$ cat src/rtl/binary16_pkg.sv
// Shared binary16 field widths, constants, payload struct and divider state encoding.
package binary16_pkg;

   localparam int unsigned SIGN_W    = 1;
   localparam int unsigned EXP_W     = 5;
   localparam int unsigned MAN_W     = 10;
   localparam int unsigned FP_W      = SIGN_W + EXP_W + MAN_W;
   localparam int unsigned EXP_BIAS  = 15;

   // Internal signed exponent must hold a_exp - b_exp + bias +/- 1, i.e. [-16, 46].
   localparam int unsigned EXP_IW    = 7;
   localparam int unsigned DIV_STEPS = 13;
   localparam int unsigned Q_W       = 13;
   localparam int unsigned REM_W     = 12;
   localparam int unsigned CNT_W     = 4;

   localparam logic [FP_W-1:0] QNAN    = 16'h7E00;
   localparam logic [FP_W-1:0] POS_INF = 16'h7C00;

   typedef struct packed {
      logic             sign;
      logic [EXP_W-1:0] exp;
      logic [MAN_W-1:0] man;
   } fp16_t;

   typedef enum logic [1:0] {
      IDLE      = 2'd0,
      DIVIDE    = 2'd1,
      NORMALIZE = 2'd2
   } state_t;

   // Zero exponent: true zero or subnormal, both treated as zero.
   function automatic logic is_zero(input fp16_t x);
      return x.exp == '0;
   endfunction

   function automatic logic is_inf_nan(input fp16_t x);
      return x.exp == '1;
   endfunction

endpackage

$ cat src/rtl/binary16_div_if.sv
// Operand/result handshake bundle between an upstream producer and binary16_div.
interface binary16_div_if;

   logic [binary16_pkg::FP_W-1:0] a;
   logic [binary16_pkg::FP_W-1:0] b;
   logic                          data_valid_in;
   logic [binary16_pkg::FP_W-1:0] result;
   logic                          data_valid_out;
   logic                          busy;

   modport master (
      output a, b, data_valid_in,
      input  result, data_valid_out, busy
   );

   modport slave (
      input  a, b, data_valid_in,
      output result, data_valid_out, busy
   );

endinterface

$ cat src/rtl/binary16_round.sv
// Combinational mantissa rounding plus overflow-to-inf / underflow-to-zero packing.
module binary16_round
   import binary16_pkg::*;
#(
   parameter bit ROUND_NEAREST = 1'b0
) (
   input  logic                     i_sign,
   input  logic signed [EXP_IW-1:0] i_exp,
   input  logic [MAN_W-1:0]         i_man,
   input  logic                     i_guard,
   input  logic                     i_sticky,
   output fp16_t                    o_result_c
);

   localparam logic signed [EXP_IW-1:0] EXP_MAX = EXP_IW'(31);
   localparam logic signed [EXP_IW-1:0] EXP_MIN = EXP_IW'(0);

   logic                     w_inc;
   logic [MAN_W:0]           w_man_sum;
   logic signed [EXP_IW-1:0] w_exp_adj;

   assign w_inc     = ROUND_NEAREST & i_guard & (i_sticky | i_man[0]);
   assign w_man_sum = {1'b0, i_man} + (MAN_W+1)'(w_inc);
   // A mantissa carry-out means 1.111..1 rounded up to 2.0: bump exponent, mantissa wraps to 0.
   assign w_exp_adj = i_exp + $signed(EXP_IW'(w_man_sum[MAN_W]));

   always_comb begin
      o_result_c = '{sign: i_sign, exp: w_exp_adj[EXP_W-1:0], man: w_man_sum[MAN_W-1:0]};
      if (w_exp_adj >= EXP_MAX) begin
         o_result_c = fp16_t'({i_sign, {EXP_W{1'b1}}, {MAN_W{1'b0}}});
      end else if (w_exp_adj <= EXP_MIN) begin
         o_result_c = fp16_t'({i_sign, {(FP_W-1){1'b0}}});
      end
   end

endmodule

$ cat src/rtl/binary16_div.sv
// Sequential binary16 divider: radix-2 restoring mantissa division, fixed 14-cycle latency.
module binary16_div
   import binary16_pkg::*;
#(
   parameter bit          ROUND_NEAREST = 1'b0,
   parameter int unsigned EXP_BIAS      = binary16_pkg::EXP_BIAS
) (
   input  logic          clk_in,
   input  logic          rst_n,
   binary16_div_if.slave bus
);

   fp16_t                    w_a;
   fp16_t                    w_b;
   logic                     w_sign;
   logic signed [EXP_IW-1:0] w_exp_init;
   logic                     w_special;
   logic [FP_W-1:0]          w_special_val;

   state_t                   r_state;
   state_t                   w_next_state;
   logic                     w_accept;

   logic                     r_sign;
   logic signed [EXP_IW-1:0] r_exp;
   logic [REM_W-1:0]         r_rem;
   logic [MAN_W:0]           r_div;
   logic [Q_W-1:0]           r_q;
   logic [CNT_W-1:0]         r_cnt;
   logic                     r_special;
   logic [FP_W-1:0]          r_special_val;
   logic [FP_W-1:0]          r_result;
   logic                     r_dvo;
   logic                     r_busy;

   logic                     w_ge;
   logic [REM_W-1:0]         w_rem_sub;
   logic [REM_W-1:0]         w_rem_next;

   logic [MAN_W-1:0]         w_man;
   logic                     w_g;
   logic                     w_st;
   logic signed [EXP_IW-1:0] w_exp_norm;
   fp16_t                    w_rounded;

   assign w_a        = fp16_t'(bus.a);
   assign w_b        = fp16_t'(bus.b);
   assign w_sign     = w_a.sign ^ w_b.sign;
   assign w_exp_init = $signed({2'b00, w_a.exp}) - $signed({2'b00, w_b.exp})
                     + $signed(EXP_IW'(EXP_BIAS));

   // Special-class resolution, evaluated on the operands being accepted.
   always_comb begin
      w_special     = 1'b1;
      w_special_val = QNAN;
      if (is_inf_nan(w_a) || is_inf_nan(w_b) || (is_zero(w_a) && is_zero(w_b))) begin
         w_special_val = QNAN;
      end else if (is_zero(w_b)) begin
         w_special_val = POS_INF | {w_sign, {(FP_W-1){1'b0}}};
      end else if (is_zero(w_a)) begin
         w_special_val = {w_sign, {(FP_W-1){1'b0}}};
      end else begin
         w_special = 1'b0;
      end
   end

   always_comb begin
      w_next_state = r_state;
      w_accept     = 1'b0;
      case (r_state)
         IDLE: begin
            if (bus.data_valid_in) begin
               w_accept     = 1'b1;
               w_next_state = DIVIDE;
            end
         end
         DIVIDE: begin
            if (r_cnt == CNT_W'(DIV_STEPS - 1)) begin
               w_next_state = NORMALIZE;
            end
         end
         NORMALIZE: w_next_state = IDLE;
         default:   w_next_state = IDLE;
      endcase
   end

   always_ff @(posedge clk_in or negedge rst_n) begin
      if (!rst_n) begin
         r_state <= IDLE;
      end else begin
         r_state <= w_next_state;
      end
   end

   // One restoring step: subtract when the divisor fits, then shift the partial remainder.
   assign w_ge       = r_rem >= REM_W'(r_div);
   assign w_rem_sub  = w_ge ? (r_rem - REM_W'(r_div)) : r_rem;
   assign w_rem_next = w_rem_sub << 1;

   // Quotient in [0.5, 2): q[12] set means [1, 2), else shift left one and drop the exponent.
   always_comb begin
      w_man      = r_q[MAN_W+1:2];
      w_g        = r_q[1];
      w_st       = r_q[0] | (r_rem != '0);
      w_exp_norm = r_exp;
      if (!r_q[Q_W-1]) begin
         w_man      = r_q[MAN_W:1];
         w_g        = r_q[0];
         w_st       = (r_rem != '0);
         w_exp_norm = r_exp - EXP_IW'(1);
      end
   end

   binary16_round #(
      .ROUND_NEAREST (ROUND_NEAREST)
   ) u_round (
      .i_sign     (r_sign),
      .i_exp      (w_exp_norm),
      .i_man      (w_man),
      .i_guard    (w_g),
      .i_sticky   (w_st),
      .o_result_c (w_rounded)
   );

   always_ff @(posedge clk_in or negedge rst_n) begin
      if (!rst_n) begin
         r_sign        <= 1'b0;
         r_exp         <= '0;
         r_rem         <= '0;
         r_div         <= '0;
         r_q           <= '0;
         r_cnt         <= '0;
         r_special     <= 1'b0;
         r_special_val <= '0;
         r_result      <= '0;
         r_dvo         <= 1'b0;
         r_busy        <= 1'b0;
      end else begin
         r_dvo  <= (r_state == NORMALIZE);
         r_busy <= (w_next_state != IDLE);
         if (w_accept) begin
            r_sign        <= w_sign;
            r_exp         <= w_exp_init;
            r_rem         <= {1'b0, 1'b1, w_a.man};
            r_div         <= {1'b1, w_b.man};
            r_q           <= '0;
            r_cnt         <= '0;
            r_special     <= w_special;
            r_special_val <= w_special_val;
         end else if (r_state == DIVIDE) begin
            r_q   <= {r_q[Q_W-2:0], w_ge};
            r_rem <= w_rem_next;
            r_cnt <= r_cnt + CNT_W'(1);
         end
         if (r_state == NORMALIZE) begin
            r_result <= r_special ? r_special_val : w_rounded;
         end
      end
   end

   assign bus.result         = r_result;
   assign bus.data_valid_out = r_dvo;
   assign bus.busy           = r_busy;

endmodule

$ cat src/flat_wrapper.sv
// flat-port wrapper written by rule: the top's interface ports become plain ports
module binary16_div_flat import binary16_pkg::*;
#(
   parameter bit          ROUND_NEAREST = 1'b0,
   parameter int unsigned EXP_BIAS      = binary16_pkg::EXP_BIAS
)
  (clk_in, rst_n, bus_a, bus_b, bus_data_valid_in, bus_result, bus_data_valid_out, bus_busy);
  binary16_div_if bus_i ();
  input  logic clk_in;
  input  logic rst_n;
  input wire logic [$bits(bus_i.a)-1:0] bus_a;
  input wire logic [$bits(bus_i.b)-1:0] bus_b;
  input wire logic [$bits(bus_i.data_valid_in)-1:0] bus_data_valid_in;
  output wire logic [$bits(bus_i.result)-1:0] bus_result;
  output wire logic [$bits(bus_i.data_valid_out)-1:0] bus_data_valid_out;
  output wire logic [$bits(bus_i.busy)-1:0] bus_busy;
  assign bus_i.a = bus_a;
  assign bus_i.b = bus_b;
  assign bus_i.data_valid_in = bus_data_valid_in;
  assign bus_result = bus_i.result;
  assign bus_data_valid_out = bus_i.data_valid_out;
  assign bus_busy = bus_i.busy;
  binary16_div #(.ROUND_NEAREST(ROUND_NEAREST), .EXP_BIAS(EXP_BIAS)) u_core (.clk_in(clk_in), .rst_n(rst_n), .bus(bus_i));
endmodule
$ cat config.mk
export PLATFORM = ihp-sg13g2
export DESIGN_NAME = binary16_div_flat
export DESIGN_NICKNAME = d
export VERILOG_FILES = /design/src/rtl/binary16_pkg.sv /design/src/rtl/binary16_div_if.sv /design/src/rtl/binary16_round.sv /design/src/rtl/binary16_div.sv /design/src/flat_wrapper.sv
export SDC_FILE = /design/constraint.sdc
export NUM_CORES = 1
export LEC_CHECK = 0
export BUFFER_PORTS_ARGS = -buffer_cell sg13g2_buf_2
export CAP_MARGIN = 20
export CORE_MARGIN = 24
export CORE_UTILIZATION = 63
export DETAILED_ROUTE_END_ITERATION = 8
export GPL_TIMING_DRIVEN = 0
export PLACE_DENSITY = 0.87
export SYNTH_ARGS = -nofsm -noshare
export SYNTH_HDL_FRONTEND = slang
export SYNTH_SLANG_ARGS = --single-unit
$ cat constraint.sdc
create_clock -name clk_in -period 3.3 [get_ports clk_in]
set_input_delay 0.165 -clock clk_in [delete_from_list [all_inputs] [get_ports clk_in]]
set_output_delay 0.165 -clock clk_in [all_outputs]
set_load 0.01 [all_outputs]
# Word-level counts from Yosys, hierarchy flattened
# Cells that the tools add are included.
op_classes:
  add_sub_neg: 5
  order_cmp: 3
  n_eq_ne: 5
  mux: 23
  n_bitwise: 1
  n_reduce_logical: 8
op_table:
  columns: ["operator", "n"]
  rows:
  - ["2-to-1 mux 16 bit", 4]
  - ["2-to-1 mux 15 bit", 2]
  - ["2-to-1 mux 13 bit", 2]
  - ["2-to-1 mux 12 bit", 2]
  - ["greater-or-equal comparator 12 x 11 -> 1 bit", 1]
  - ["2-to-1 mux 11 bit", 1]
  - ["subtractor 11 bit", 1]
  - ["== test 5 bit, second input constant", 2]
  - ["logical NOT 5 bit", 2]
  - ["2-to-1 mux 10 bit", 1]
  - ["2-to-1 mux 4 bit", 2]
  - ["adder 7 x 5 -> 7 bit, second input constant", 1]
  - ["greater-or-equal comparator 7 x 6 -> 1 bit, second input constant", 1]
  - ["less-or-equal comparator 7 x 1 -> 1 bit, second input constant", 1]
  - ["2-to-1 mux 7 bit", 1]
  - ["subtractor 7 x 2 -> 7 bit, second input constant", 1]
  - ["subtractor 5 x 5 -> 6 bit", 1]
  - ["2-to-1 mux 1 bit", 5]
  - ["adder 4 x 1 -> 4 bit, second input constant", 1]
  - ["== test 4 bit, second input constant", 1]
  - ["2-to-1 mux 2 bit", 2]
  - ["case mux 2 bit (2 select lines)", 1]
  - ["nonzero test 2 bit", 2]
  - ["== test 2 x 1 -> 1 bit, second input constant", 1]
  - ["5 further kinds", 6]
totals:
  reg_bits: 85
  output_inout_bits: 18
  elab_cells: 57

# Longest topological paths before layout
# Gate-level depths: netlist (run 1).
depth:
  word_depth: 6
  ltp_mapped: 11
  depth_no_buf: 9

# Hierarchy
# From an unflattened synthesis (run 1), not the netlist that was laid out.
unflattened:
  cells_unflattened: 515
  hier_area_um2: 7973.2
by_module_without_submodules:
  columns: ["module", "instances", "cells_each", "area_per_inst_um2"]
  rows:
  - ["binary16_div", 1, 488, 7739.1]
  - ["binary16_round", 1, 27, 234.1]

# Worst setup path before layout (run 1)
# Ideal clock, no wire load.
synth_timing:
  kind: "flip-flop to flip-flop"
  from: "reg u_core.r_div[7]"
  to: "reg u_core.r_rem[1]"
  setup_ns: 0.122
  arrival_ns: 1.478
  required_time_ns: 3.178
  path_slack_ns: 1.700
  stages_incl_launch_ff: 12
  path_buffers: 2
  cell_sequence: "dfrbpq_1 buf_16 nand2b_2 and2_1 a22oi_1 nand4_1 a221oi_1 nor3_2 nor3_2 buf_8 mux2_1 a21oi_2"
synth_via:
  elab_chain_cells: 4
synth_lines:
  columns: ["item", "line", "rtl"]
  rows:
  - ["from (decl)", "binary16_div.sv:27", "logic [MAN_W:0] r_div;"]
  - ["from (signal assigned)", "binary16_div.sv:145", "r_div <= {1'b1, w_b.man};"]
  - ["greater-or-equal comparator 12 x 11 -> 1 bit", "binary16_div.sv:96", "assign w_ge = r_rem >= REM_W'(r_div);"]
  - ["2-to-1 mux 11 bit", "binary16_div.sv:97", "assign w_rem_sub = w_ge ? (r_rem - REM_W'(r_div)) : r_rem;"]
  - ["2-to-1 mux 12 bit", "binary16_div.sv:150", "end else if (r_state == DIVIDE) begin"]
  - ["2-to-1 mux 12 bit", "binary16_div.sv:141", "if (w_accept) begin"]
  - ["to (signal assigned)", "binary16_div.sv:144", "r_rem <= {1'b0, 1'b1, w_a.man};"]
  - ["to (signal assigned)", "binary16_div.sv:152", "r_rem <= w_rem_next;"]
  - ["to (decl)", "binary16_div.sv:26", "logic [REM_W-1:0] r_rem;"]
# Every way passes these cells. The select of a mux whose other input is x is not followed.
# A chain may end at the register's enable or synchronous reset.

# Worst setup path in the final report (run 1)
# Ends and elaborated chain as after synthesis.

==> qor.txt, run 1 <==
pins over their fanout limit: 1
DP HPWL: 11.62 mm
Worst Setup SP: u_core.r_div[7]$_DFFE_PN0P_
Clock Tree Buf Depth: 2
total power: 0.004166 W
Synth cell types: 33
worst reg2reg startpoint: u_core.r_div[7]$_DFFE_PN0P_
total gr overflow: 0
Num CTS Buffers: 17
sequential share of the synthesized area: 47.35%
largest net degree at the start of global routing: 17
Relative slew margins: 88.44%
Final Hold Fails: 0
crit path capture: u_core.r_rem[1]$_DFFE_PN0P_
Critical Path RT: 3.51 ns
crit-path cells: buf_16 > buf_1 > nand2b_2 > and2_1 > a22oi_1 > nand4_1 > a221oi_1 > nor3_2 > nor3_2 > buf_8 > buf_1 > mux2_1 > a21oi_2
failing checks: fanout limit
worst-case reg-to-reg path depth: 13
fin util: 75.51%
Final Skew: 0.003251 ns
Routed WL per cell: 26.00 um
Worst-Skew Late Latency: 0.33 ns
status: complete, but fails checks
Final #Nets: 600
P per Cell Area: 480.5 nW/um^2
initial core utilization: 64.89%
Core Box Area: 11,480 sq um
Placed Area: 8136 sq um
H-tree Lvls: 4
CTS Sinks: 72
Root Driver: buf_4
antenna viol nets, final: 0
ranking of synthesized cells by area: dfrbpq_1 47%, o21ai_1 5.4%, mux2_1 4.9%
RSZ-0062 raised after global routing: false
Area growth, synth to finish: 16.37%
count leader, synth: dfrbpq_1
vias per cell: 6.445
top_reg_cell synth: dfrbpq_1
Mapped Nets: 493
initial antenna violation count: 0
Slowest cell on crit path: a221oi_1
proportion of layout cells with a drive suffix above 1: 15.41%
Final Cycle Share: 67.04%
CP arrival: 2.42 ns
reg-to-reg slack, setup: 1.09 ns
Worst R2R End: u_core.r_rem[1]$_DFFE_PN0P_
final setup TNS: 0 ns
Post-Syn Area: 7450 sq um
GRT Util Overall: 8.464%
Post-Syn Area per Cell: 16.27 sq um
Final min period: 2.212 ns
Max-Cap Viols: 0
Peak VDD IR: 4.668 mV
Setup Slack @ Placement: 1.123 ns
Die ar.: 24,570 sq um
min-delay worst type: in -> reg
Layout fillers: 489
Synth area leader: dfrbpq_1
final instance area: 8669 sq um
clock slew at reported path FFs: 0.03 ns
WL final: 14.84 mm
Final Slew Violations: 0
Crit Path Max Fanout: 8
post-CTS sizing: 0
CP Launch Type: flip-flop
crit end category: flip-flop
Die Y: 156.7 um
first-pass GRT wire length: 23.39 mm
width of the die: 156.7 um
final setup violation count: 0
number of port buffers: 50
# Taps: 0
Post-route DRC: 0
Yosys Warn Count: 1
row cnt: 28
CTS tree: done
setup ws final: 1.088 ns
Syn Inst Count: 458
RD Place Congestion: 0.5169
Max Freq: 452.0 MHz
Yosys reg bits: 72
initial DRC count: 280
Post-synth top cells: 72 x dfrbpq_1, 48 x inv_1, 44 x o21ai_1
static leakage: 237.5 nW
drt first pass iters: 4
post-synth top area share: 47.35%
vias in the first global route: 3,625
Worst-Margin Slew: 0.2899 ns
via count: 3,680
max incr delay on CP: 0.30 ns
# diodes: 0
worst setup path class: reg -> reg
I/O pins: 53
==> flip-flops by register name, indices dropped and copies added (netlist names) <==
signal / count
u_core.r_special: 1
u_core.bus.busy: 1
u_core.r_rem: 12
u_core.bus.data_valid_out: 1
u_core.r_special_val: 3
u_core.r_exp: 7
u_core.r_sign: 1
u_core.bus.result: 16
u_core.r_q: 13
u_core.r_div: 11
u_core.r_cnt: 4
u_core.r_state: 2
==> power by group <==
| part | switching [W] | internal [W] |
|---|---|---|
| Clock | 0.000237 | 0.000372 |
| Combinational | 0.000909 | 0.000795 |
| Sequential | 0.000184 | 0.00167 |
| Total | 0.00133 | 0.00284 |
==> logic make-up (layout without fill, tap and decap cells) <==
| group | count (synthesis) | in the layout | synth area share, % |
|---|---|---|---|
| AOI/OAI and AO/OA | 107 | 107 | 14.92 |
| buffers and inverters | 75 | 188 | 7.795 |
| DFF | 72 | 72 | 47.35 |
| muxes | 21 | 21 | 5.140 |
| xor gates and xnor gates | 23 | 23 | 4.482 |
| and+or+nand+nor | 160 | 160 | 20.31 |
==> worst min path at each step <==
stage,endpoint,cells after the start,startpoint,slack [ns]
finish,u_core.r_rem[7]$_DFFE_PN0P_,3,bus_a[7],0.02
global route,u_core.r_div[4]$_DFFE_PN0P_,2,bus_b[4],0.002
CTS,u_core.r_rem[7]$_DFFE_PN0P_,3,bus_a[7],0.01
detailed placement,u_core.bus.result[13]$_DFFE_PN0P_,2,u_core.bus.result[13]$_DFFE_PN0P_,0.28
global placement,u_core.bus.result[13]$_DFFE_PN0P_,2,u_core.bus.result[13]$_DFFE_PN0P_,0.27
floorplan,u_core.bus.busy$_DFF_PN0_,0,rst_n,0.26
==> per-layer routing <==
layer	wire length, um	track usage [%]	vias up	part of all wire, %
Metal5	9	0	-	0.061
Metal2	7578	21.49	1689	51
Metal1	-	-	1866	-
Metal4	719	0.2248	2	4.8
Metal3	6537	13.12	123	44
==> through the flow <==
step | hold WS, ns | instances
floorplan | 0.2606 | 458
global route | 0.002172 | 571
finish | 0.02189 | 571
CTS | 0.01025 | 568
global placement | 0.2722 | 508
detailed placement | 0.2793 | 540
==> placed cells by master (no fill, tap or decap), drive strengths merged <==
cell type,synthesis,routed
a21o,9,9
a21oi,15,15
a221oi,9,9
a22oi,30,30
and2,6,6
and3,1,1
and4,6,6
buf,27,126
dfrbpq,72,72
dlygate4sd3,0,6
inv,48,56
mux2,21,21
nand2,38,38
nand2b,21,21
nand3,7,7
nand3b,5,5
nand4,5,5
nor2,21,21
nor2b,14,14
nor3,23,23
nor4,11,11
o21ai,44,44
or2,1,1
or3,1,1
xnor2,19,19
xor2,4,4
==> critical path, delay by kind of cell (launching register included) <==
kind            cells  cell delay (ns)
compound gates      3             0.48
buf+inv             4             0.53
flops               1             0.20
mux                 1             0.22
simple gates        5             0.65
==> what timing repair did <==
item                      CTS  global route
hold buffers                3             3
hold endpoints to repair    3             3
setup buffers               0             0
==> area by class of cell <==
cell class              count  area (sq um)  area share, %
flip-flops and latches     72          3527          40.69
multi-input cells         311          3342          38.55
repair buffers             88         783.8          9.041
clock buffers              17         391.9          4.521
plain buffers              27         319.3          3.684
inverters                  48         261.3          3.014
clock inverters             8         43.55         0.5023
(Power assumes the default switching activity.)
==> inputs of run 2 (changes only) <==
Settings changed: CORE_UTILIZATION 63 to 53, PLACE_DENSITY 0.87 to 0.78.
Clock period 3.3 ns to 1.8 ns, I/O delays scaled along.
==> run 2 against run 1 <==
  * The run ends with fanout limit, setup timing unresolved
  * Register-to-register slack lost 1.1 ns
  * Routed wire length is 3.5% higher
  * Global-route usage down 1.0 points
  * Clock power increased by 84%
  * Count of clock-buffer cells in the layout is the same
  * Combinational power is 110% higher
  * Flip-flop and latch count stayed put
  * Hold slack gained 0.0058 ns
  * Critical endpoint is now u_core.r_rem[3]$_DFFE_PN0P_
==> qor.txt, run 2 (synthesized netlist as in run 1, its figures left out) <==
Comb pwr share: 44.0% (was 40.9%)
RD Place Congestion: 0.5022 (was 0.5169)
grt Metal3 use: 11.23% (was 13.12%)
clock slew at reported path FFs: 0.03 ns (about the same)
status: complete, but fails checks (unchanged)
Final min period: 1.855 ns (was 2.212 ns)
worst setup path class: reg -> reg (unchanged)
Metal3 wire length: 6.467 mm (was 6.537 mm)
Layout fillers: 637 (was 489)
Hold WS: 0.02765 ns (was 0.02189 ns)
Metal4 GRT Util: 0.01596% (was 0.2248%)
# Taps: 0 (unchanged)
CTS Sinks: 72 (unchanged)
WL final: 15.36 mm (was 14.84 mm)
most frequent cells in the layout: 70 x dfrbpq_1, 56 x inv_1, 54 x buf_1, 53 x buf_2, 44 x o21ai_1 (was 72 x dfrbpq_1, 56 x inv_1, 50 x buf_1, 50 x buf_2, 44 x o21ai_1)
pins over their fanout limit: 1 (unchanged)
drt first pass iters: 5 (was 4)
# diodes: 0 (unchanged)
via count: 3,802 (was 3,680)
proportion of layout cells with a drive suffix above 1: 17.45% (was 15.41%)
Num CTS Buffers: 17 (unchanged)
Area growth, synth to finish: 22.31% (was 16.37%)
I/O pins: 53 (unchanged)
Max-Cap Viols: 0 (unchanged)
Largest register FFs: 16 (unchanged)
P per Cell Area: 886.3 nW/um^2 (was 480.5 nW/um^2)
Routed WL per cell: 25.77 um (was 26.00 um)
Final Slew Violations: 0 (unchanged)
Relative slew margins: 88.38% (was 88.44%)
clock power share: 13.9% (was 14.6%)
max incr delay on CP: 0.20 ns (was 0.30 ns)
fin util: 67.77% (was 75.51%)
Net Sw Frac: 31.64% (was 31.92%)
failing checks: fanout limit, setup timing (was fanout limit)
Final #Nets: 625 (was 600)
Slowest cell on crit path: dfrbpq_2 (was a221oi_1)
setup ws final: -0.05455 ns (was 1.088 ns)
crit-path cells: buf_16 > nand2b_2 > and2_1 > a22oi_1 > nand4_1 > a221oi_1 > buf_2 > nor4_2 > buf_2 > buf_1 > nor4_2 > xnor2_1 > a21oi_1 (was buf_16 > buf_1 > nand2b_2 > and2_1 > a22oi_1 > nand4_1 > a221oi_1 > nor3_2 > nor3_2 > buf_8 > buf_1 > mux2_1 > a21oi_2)
Post-route DRC: 0 (unchanged)
CP Launch Type: flip-flop (unchanged)
RSZ-0062 raised after global routing: true (was false)
width of the die: 166.6 um (was 156.7 um)
final setup violation count: 3 (was 0)
Root Driver: buf_4 (unchanged)
Core Box Area: 13,440 sq um (was 11,480 sq um)
H-tree Lvls: 4 (unchanged)
Internal Pwr Total: 0.005520 W (was 0.002836 W)
most common cell after layout, fill and taps aside: dfrbpq_1 (unchanged)
Final Skew: 0.005845 ns (was 0.003251 ns)
Critical Path RT: 2.01 ns (was 3.51 ns)
Metal2 wire length: 8.120 mm (was 7.578 mm)
min-delay worst type: in -> reg (unchanged)
antenna viol nets, final: 0 (unchanged)
Crit path max-delay family: simple AND/OR/NAND/NOR gates (unchanged)
initial antenna violation count: 0 (unchanged)
initial core utilization: 55.41% (was 64.89%)
vias per cell: 6.379 (was 6.445)
Peak VDD IR: 15.63 mV (was 4.668 mV)
vias in the first global route: 3,712 (was 3,625)
Final Cycle Share: 103.0% (was 67.04%)
Sequential Power Share: 42.1% (was 44.5%)
Die Y: 166.6 um (was 156.7 um)
initial DRC count: 363 (was 280)
Clock Tree Buf Depth: 2 (unchanged)
Metal2 Resource Use GR: 19.48% (was 21.49%)
GRT Util Overall: 7.447% (was 8.464%)
number of port buffers: 50 (unchanged)
Setup Slack @ Placement: -0.3198 ns (was 1.123 ns)
CP arrival: 2.06 ns (was 2.42 ns)
Crit Path Max Fanout: 8 (unchanged)
total gr overflow: 0 (unchanged)
largest net degree at the start of global routing: 17 (unchanged)
DP HPWL: 11.36 mm (was 11.62 mm)
Psw: 0.002556 W (was 0.001330 W)
Worst-Margin Slew: 0.2912 ns (was 0.2899 ns)
Worst Path Buf+Inv: 4 (unchanged)
Metal4 Wirelength: 747 um (was 719 um)
row cnt: 30 (was 28)
crit end category: flip-flop (unchanged)
Max Freq: 539.2 MHz (was 452.0 MHz)
CTS tree: done (unchanged)
Worst-Skew Late Latency: 0.33 ns (about the same)
static leakage: 337.1 nW (was 237.5 nW)
Final Hold Fails: 0 (unchanged)
GRT busiest layer: Metal2 (unchanged)
Die ar.: 27,740 sq um (was 24,570 sq um)
first-pass GRT wire length: 24.21 mm (was 23.39 mm)
[run 2: cell type report]
type | instances | area (sq um) | share of cell area [%]
flip-flops and latches | 72 | 3531 | 38.75
multi-input cells | 311 | 3391 | 37.22
repair buffers | 114 | 1219 | 13.38
clock buffers | 17 | 391.9 | 4.301
plain buffers | 26 | 274.0 | 3.007
inverters | 48 | 261.3 | 2.867
clock inverters | 8 | 43.55 | 0.4779
[run 2: path summary, 6_finish.rpt]
| path | from | end | slack (ns) | depth (start not counted) |
|---|---|---|---|---|
| worst min-delay path | bus_a[1] | u_core.r_rem[1]$_DFFE_PN0P_ | 0.03 | 5 |
| min in group asynchronous | rst_n | u_core.r_q[6]$_DFFE_PN0P_ | 0.15 | 2 |
| worst min register to register | u_core.bus.result[15]$_DFFE_PN0P_ | u_core.bus.result[15]$_DFFE_PN0P_ | 0.29 | 2 |
| worst max-delay path | u_core.r_div[7]$_DFFE_PN0P_ | u_core.r_rem[3]$_DFFE_PN0P_ | -0.05 | 13 |
| worst max register to register | u_core.r_div[7]$_DFFE_PN0P_ | u_core.r_rem[3]$_DFFE_PN0P_ | -0.05 | 13 |
| max in group asynchronous | rst_n | u_core.r_cnt[3]$_DFFE_PN0P_ | 1.07 | 4 |
[run 2: power groups by stage]
stage          Combinational (W)  Sequential, W  Clock (W)
6_report                 0.00356        0.00340    0.00112
5_1_grt                  0.00389        0.00345    0.00121
4_1_cts                  0.00321        0.00339    0.00113
3_5_place_dp             0.00303        0.00341          0
3_3_place_gp             0.00282        0.00339          0
2_1_floorplan            0.00232        0.00333          0
[run 2: per-stage QoR]
stage | area (sq um) | power (W) | cells | setup TNS, ns
floorplan | 7450 | 0.005651 | 458 | 0
global placement | 7904 | 0.006202 | 508 | 0
detailed placement | 8129 | 0.006440 | 539 | -1.955
CTS | 8927 | 0.007729 | 586 | -0.02947
global route | 9112 | 0.008547 | 596 | -1.053
finish | 9112 | 0.008076 | 596 | -0.1056
[run 2: worst min-delay path: stages]
cell	delay [ns]
buf_2	0.06
inv_1	0.03
a22oi_1	0.06
o21ai_1	0.06
a21oi_2	0.03
[run 2: per-layer routing]
metal / part of all wire [%] / vias up
Metal5: 0.15 / -
Metal1: - / 1918
Metal3: 42 / 155
Metal4: 4.9 / 5
Metal2: 53 / 1724
[run 2: what timing repair did]
action                                  in CTS  in global routing
gates resized for setup                      8                 16
endpoints found under the hold margin       17                  1
hold buffers                                18                  1
endpoints found under the setup margin      12                 17
pin swaps                                    8                 22
setup buffers                                5                 10
==> inputs of run 3 (changes only) <==
Settings changed: MAX_ROUTING_LAYER set to Metal4.
==> run 3 against run 2 <==
  * The flow still finishes with violations (fanout limit, setup timing)
  * Clock skew is 0.0013 ns higher
  * Non-clock buffer count is 1 lower
  * Utilization is essentially flat
  * Worst setup slack gained 0.038 ns
  * Via count rose by 0.42%
  * Critical path depth is the same
  * Sequential share of layout area about the same
  * Fmax is 2.1% higher
==> qor.txt, run 3 (synthesized netlist as in run 1, its figures left out) <==
setup ws final: -0.01620 ns (was -0.05455 ns)
pins over their fanout limit: 1 (unchanged)
min-delay worst type: in -> reg (unchanged)
worst setup path class: reg -> reg (unchanged)
Num CTS Buffers: 17 (unchanged)
Placed Area: 8129 sq um (unchanged)
initial antenna violation count: 0 (unchanged)
RSZ-0062 raised after global routing: true (unchanged)
Die ar.: 27,740 sq um (unchanged)
Final Cycle Share: 100.9% (was 103.0%)
Final Skew: 0.007130 ns (was 0.005845 ns)
Worst R2R End: u_core.r_rem[4]$_DFFE_PN0P_ (was u_core.r_rem[3]$_DFFE_PN0P_)
failing checks: fanout limit, setup timing (unchanged)
CTS Sinks: 72 (unchanged)
Clock Tree Buf Depth: 2 (unchanged)
CTS tree: done (unchanged)
most common cell after layout, fill and taps aside: dfrbpq_1 (unchanged)
Relative slew margins: 86.96% (was 88.38%)
most frequent cells in the layout: 70 x dfrbpq_1, 56 x inv_1, 53 x buf_1, 53 x buf_2, 44 x o21ai_1 (was 70 x dfrbpq_1, 56 x inv_1, 54 x buf_1, 53 x buf_2, 44 x o21ai_1)
vias per cell: 6.417 (was 6.379)
Root Driver: buf_4 (unchanged)
total gr overflow: 0 (unchanged)
Max-Cap Viols: 0 (unchanged)
Final Hold Fails: 0 (unchanged)
Final min period: 1.816 ns (was 1.855 ns)
# diodes: 0 (unchanged)
CP arrival: 2.03 ns (was 2.06 ns)
antenna viol nets, final: 0 (unchanged)
Peak VDD IR: 11.22 mV (was 15.63 mV)
Max Freq: 550.6 MHz (was 539.2 MHz)
initial core utilization: 55.41% (unchanged)
proportion of layout cells with a drive suffix above 1: 17.48% (was 17.45%)
H-tree Lvls: 4 (unchanged)
Final Slew Violations: 0 (unchanged)
I/O pins: 53 (unchanged)
Internal Pwr Total: 0.005540 W (was 0.005520 W)
Routed WL per cell: 25.93 um (was 25.77 um)
vias in the first global route: 3,749 (was 3,712)
row cnt: 30 (unchanged)
worst reg2reg startpoint: u_core.r_div[7]$_DFFE_PN0P_ (unchanged)
first-pass GRT wire length: 24.21 mm (unchanged)
CP Launch Type: flip-flop (unchanged)
total power: 0.008102 W (was 0.008076 W)
GRT Util Overall: 10.32% (was 7.447%)
P per Cell Area: 889.0 nW/um^2 (was 886.3 nW/um^2)
Worst-Skew Late Latency: 0.33 ns (about the same)
drt first pass iters: 4 (was 5)
largest net degree at the start of global routing: 17 (unchanged)
Net Sw Frac: 31.62% (was 31.64%)
width of the die: 166.6 um (unchanged)
Crit Path Max Fanout: 8 (unchanged)
number of port buffers: 50 (unchanged)
# Taps: 0 (unchanged)
clock slew at reported path FFs: 0.03 ns (about the same)
Die Y: 166.6 um (unchanged)
WL final: 15.43 mm (was 15.36 mm)
final setup TNS: -0.02898 ns (was -0.1056 ns)
Post-route DRC: 0 (unchanged)
worst-case reg-to-reg path depth: 13 (unchanged)
crit end category: flip-flop (unchanged)
final instance area: 9114 sq um (was 9112 sq um)
status: complete, but fails checks (unchanged)
reg-to-reg slack, setup: -0.02 ns (was -0.05 ns)
Hold EP: u_core.r_rem[1]$_DFFE_PN0P_ (unchanged)
Psw: 0.002562 W (was 0.002556 W)
Area growth, synth to finish: 22.33% (was 22.31%)
Final #Nets: 624 (was 625)
Core Box Area: 13,440 sq um (unchanged)
initial DRC count: 280 (was 363)
DP HPWL: 11.36 mm (unchanged)
Worst-Margin Slew: 0.3269 ns (was 0.2912 ns)
via count: 3,818 (was 3,802)
Critical Path RT: 2.01 ns (about the same)
RD Place Congestion: 0.6216 (was 0.5022)
clock power share: 13.8% (was 13.9%)
static leakage: 337.0 nW (was 337.1 nW)
Hold Startpoint: bus_a[1] (unchanged)
Sequential Power Share: 42.0% (was 42.1%)
Hold Crit Depth: 5 (unchanged)
Comb pwr share: 44.2% (was 44.0%)
Largest register FFs: 16 (unchanged)
final setup violation count: 4 (was 3)
run 3: cell types whose count changed in the layout (fill, tap and decap cells not counted):
cell and change:
buf_4 -1, buf_8 +1, buf_1 -1
run 3: worst max path at each step:
stage | start | endpoint | slack [ns] | cells after the start
finish | u_core.r_div[7]$_DFFE_PN0P_ | u_core.r_rem[4]$_DFFE_PN0P_ | -0.02 | 13
floorplan | u_core.r_div[7]$_DFFE_PN0P_ | u_core.r_rem[1]$_DFFE_PN0P_ | 0.20 | 11
detailed placement | u_core.r_div[7]$_DFFE_PN0P_ | u_core.r_rem[9]$_DFFE_PN0P_ | -0.32 | 13
CTS | u_core.r_div[7]$_DFFE_PN0P_ | u_core.r_rem[3]$_DFFE_PN0P_ | -0.02 | 13
global placement | u_core.r_rem[6]$_DFFE_PN0P_ | u_core.r_rem[1]$_DFFE_PN0P_ | 0.07 | 10
global route | u_core.r_div[7]$_DFFE_PN0P_ | u_core.r_rem[9]$_DFFE_PN0P_ | -0.15 | 13
run 3: area by class of cell:
class | count | area, sq um
inverters | 48 | 261.3
flip-flops and latches | 72 | 3531
clock inverters | 8 | 43.55
fillers | 639 | 4331
repair buffers | 113 | 1221
multi-input cells | 311 | 3391
clock buffers | 17 | 391.9
plain buffers | 26 | 274.0
run 3: worst max-delay path, cell delays in order, from the launching register on:
cell	delay (ns)
dfrbpq_2	0.20
buf_16	0.08
nand2b_2	0.10
and2_1	0.09
a22oi_1	0.11
nand4_1	0.16
a221oi_1	0.18
buf_2	0.13
nor3_2	0.06
nor3_2	0.17
buf_8	0.13
buf_16	0.07
and4_1	0.15
nor4_2	0.04
run 3: repair_timing:
| item | in CTS | in global routing |
|---|---|---|
| setup endpoints to repair | 12 | 17 |
| hold endpoints to repair | 17 | 1 |
| setup buffers | 5 | 9 |
| pin swaps | 8 | 23 |
| resized for setup | 8 | 17 |
| hold buffers | 18 | 1 |
run 3: through the flow:
stage | worst slack [ns] | hold slack (ns) | util [%] | cells
global route | -0.1541 | 0.006244 | 67.79 | 595
finish | -0.01620 | 0.03366 | 67.79 | 595
global placement | 0.06905 | 0.2518 | 58.79 | 508
floorplan | 0.2000 | 0.1856 | - | 458
CTS | -0.01642 | 0.001898 | 66.40 | 586
detailed placement | -0.3198 | 0.2534 | 60.46 | 539
run 3: per-layer routing:
metal / up-vias / routed length (um) / share of wire [%] / GRT usage [%]
Metal1: 1913 / - / - / -
Metal2: 1751 / 8066 / 52 / 19.61
Metal3: 154 / 6531 / 42 / 11.07
Metal4: 0 / 829 / 5.4 / 0.06383
Metal5: - / 0 / 0 / -
run 3: power by group through the flow:
| stage | Combinational (W) | Sequential (W) | Clock (W) |
|---|---|---|---|
| final | 0.00358 | 0.00340 | 0.00112 |
| after global routing | 0.00392 | 0.00345 | 0.00121 |
| after CTS | 0.00321 | 0.00339 | 0.00113 |
| after detailed placement | 0.00303 | 0.00341 | 0 |
| after global placement | 0.00282 | 0.00339 | 0 |
| after floorplan | 0.00232 | 0.00333 | 0 |
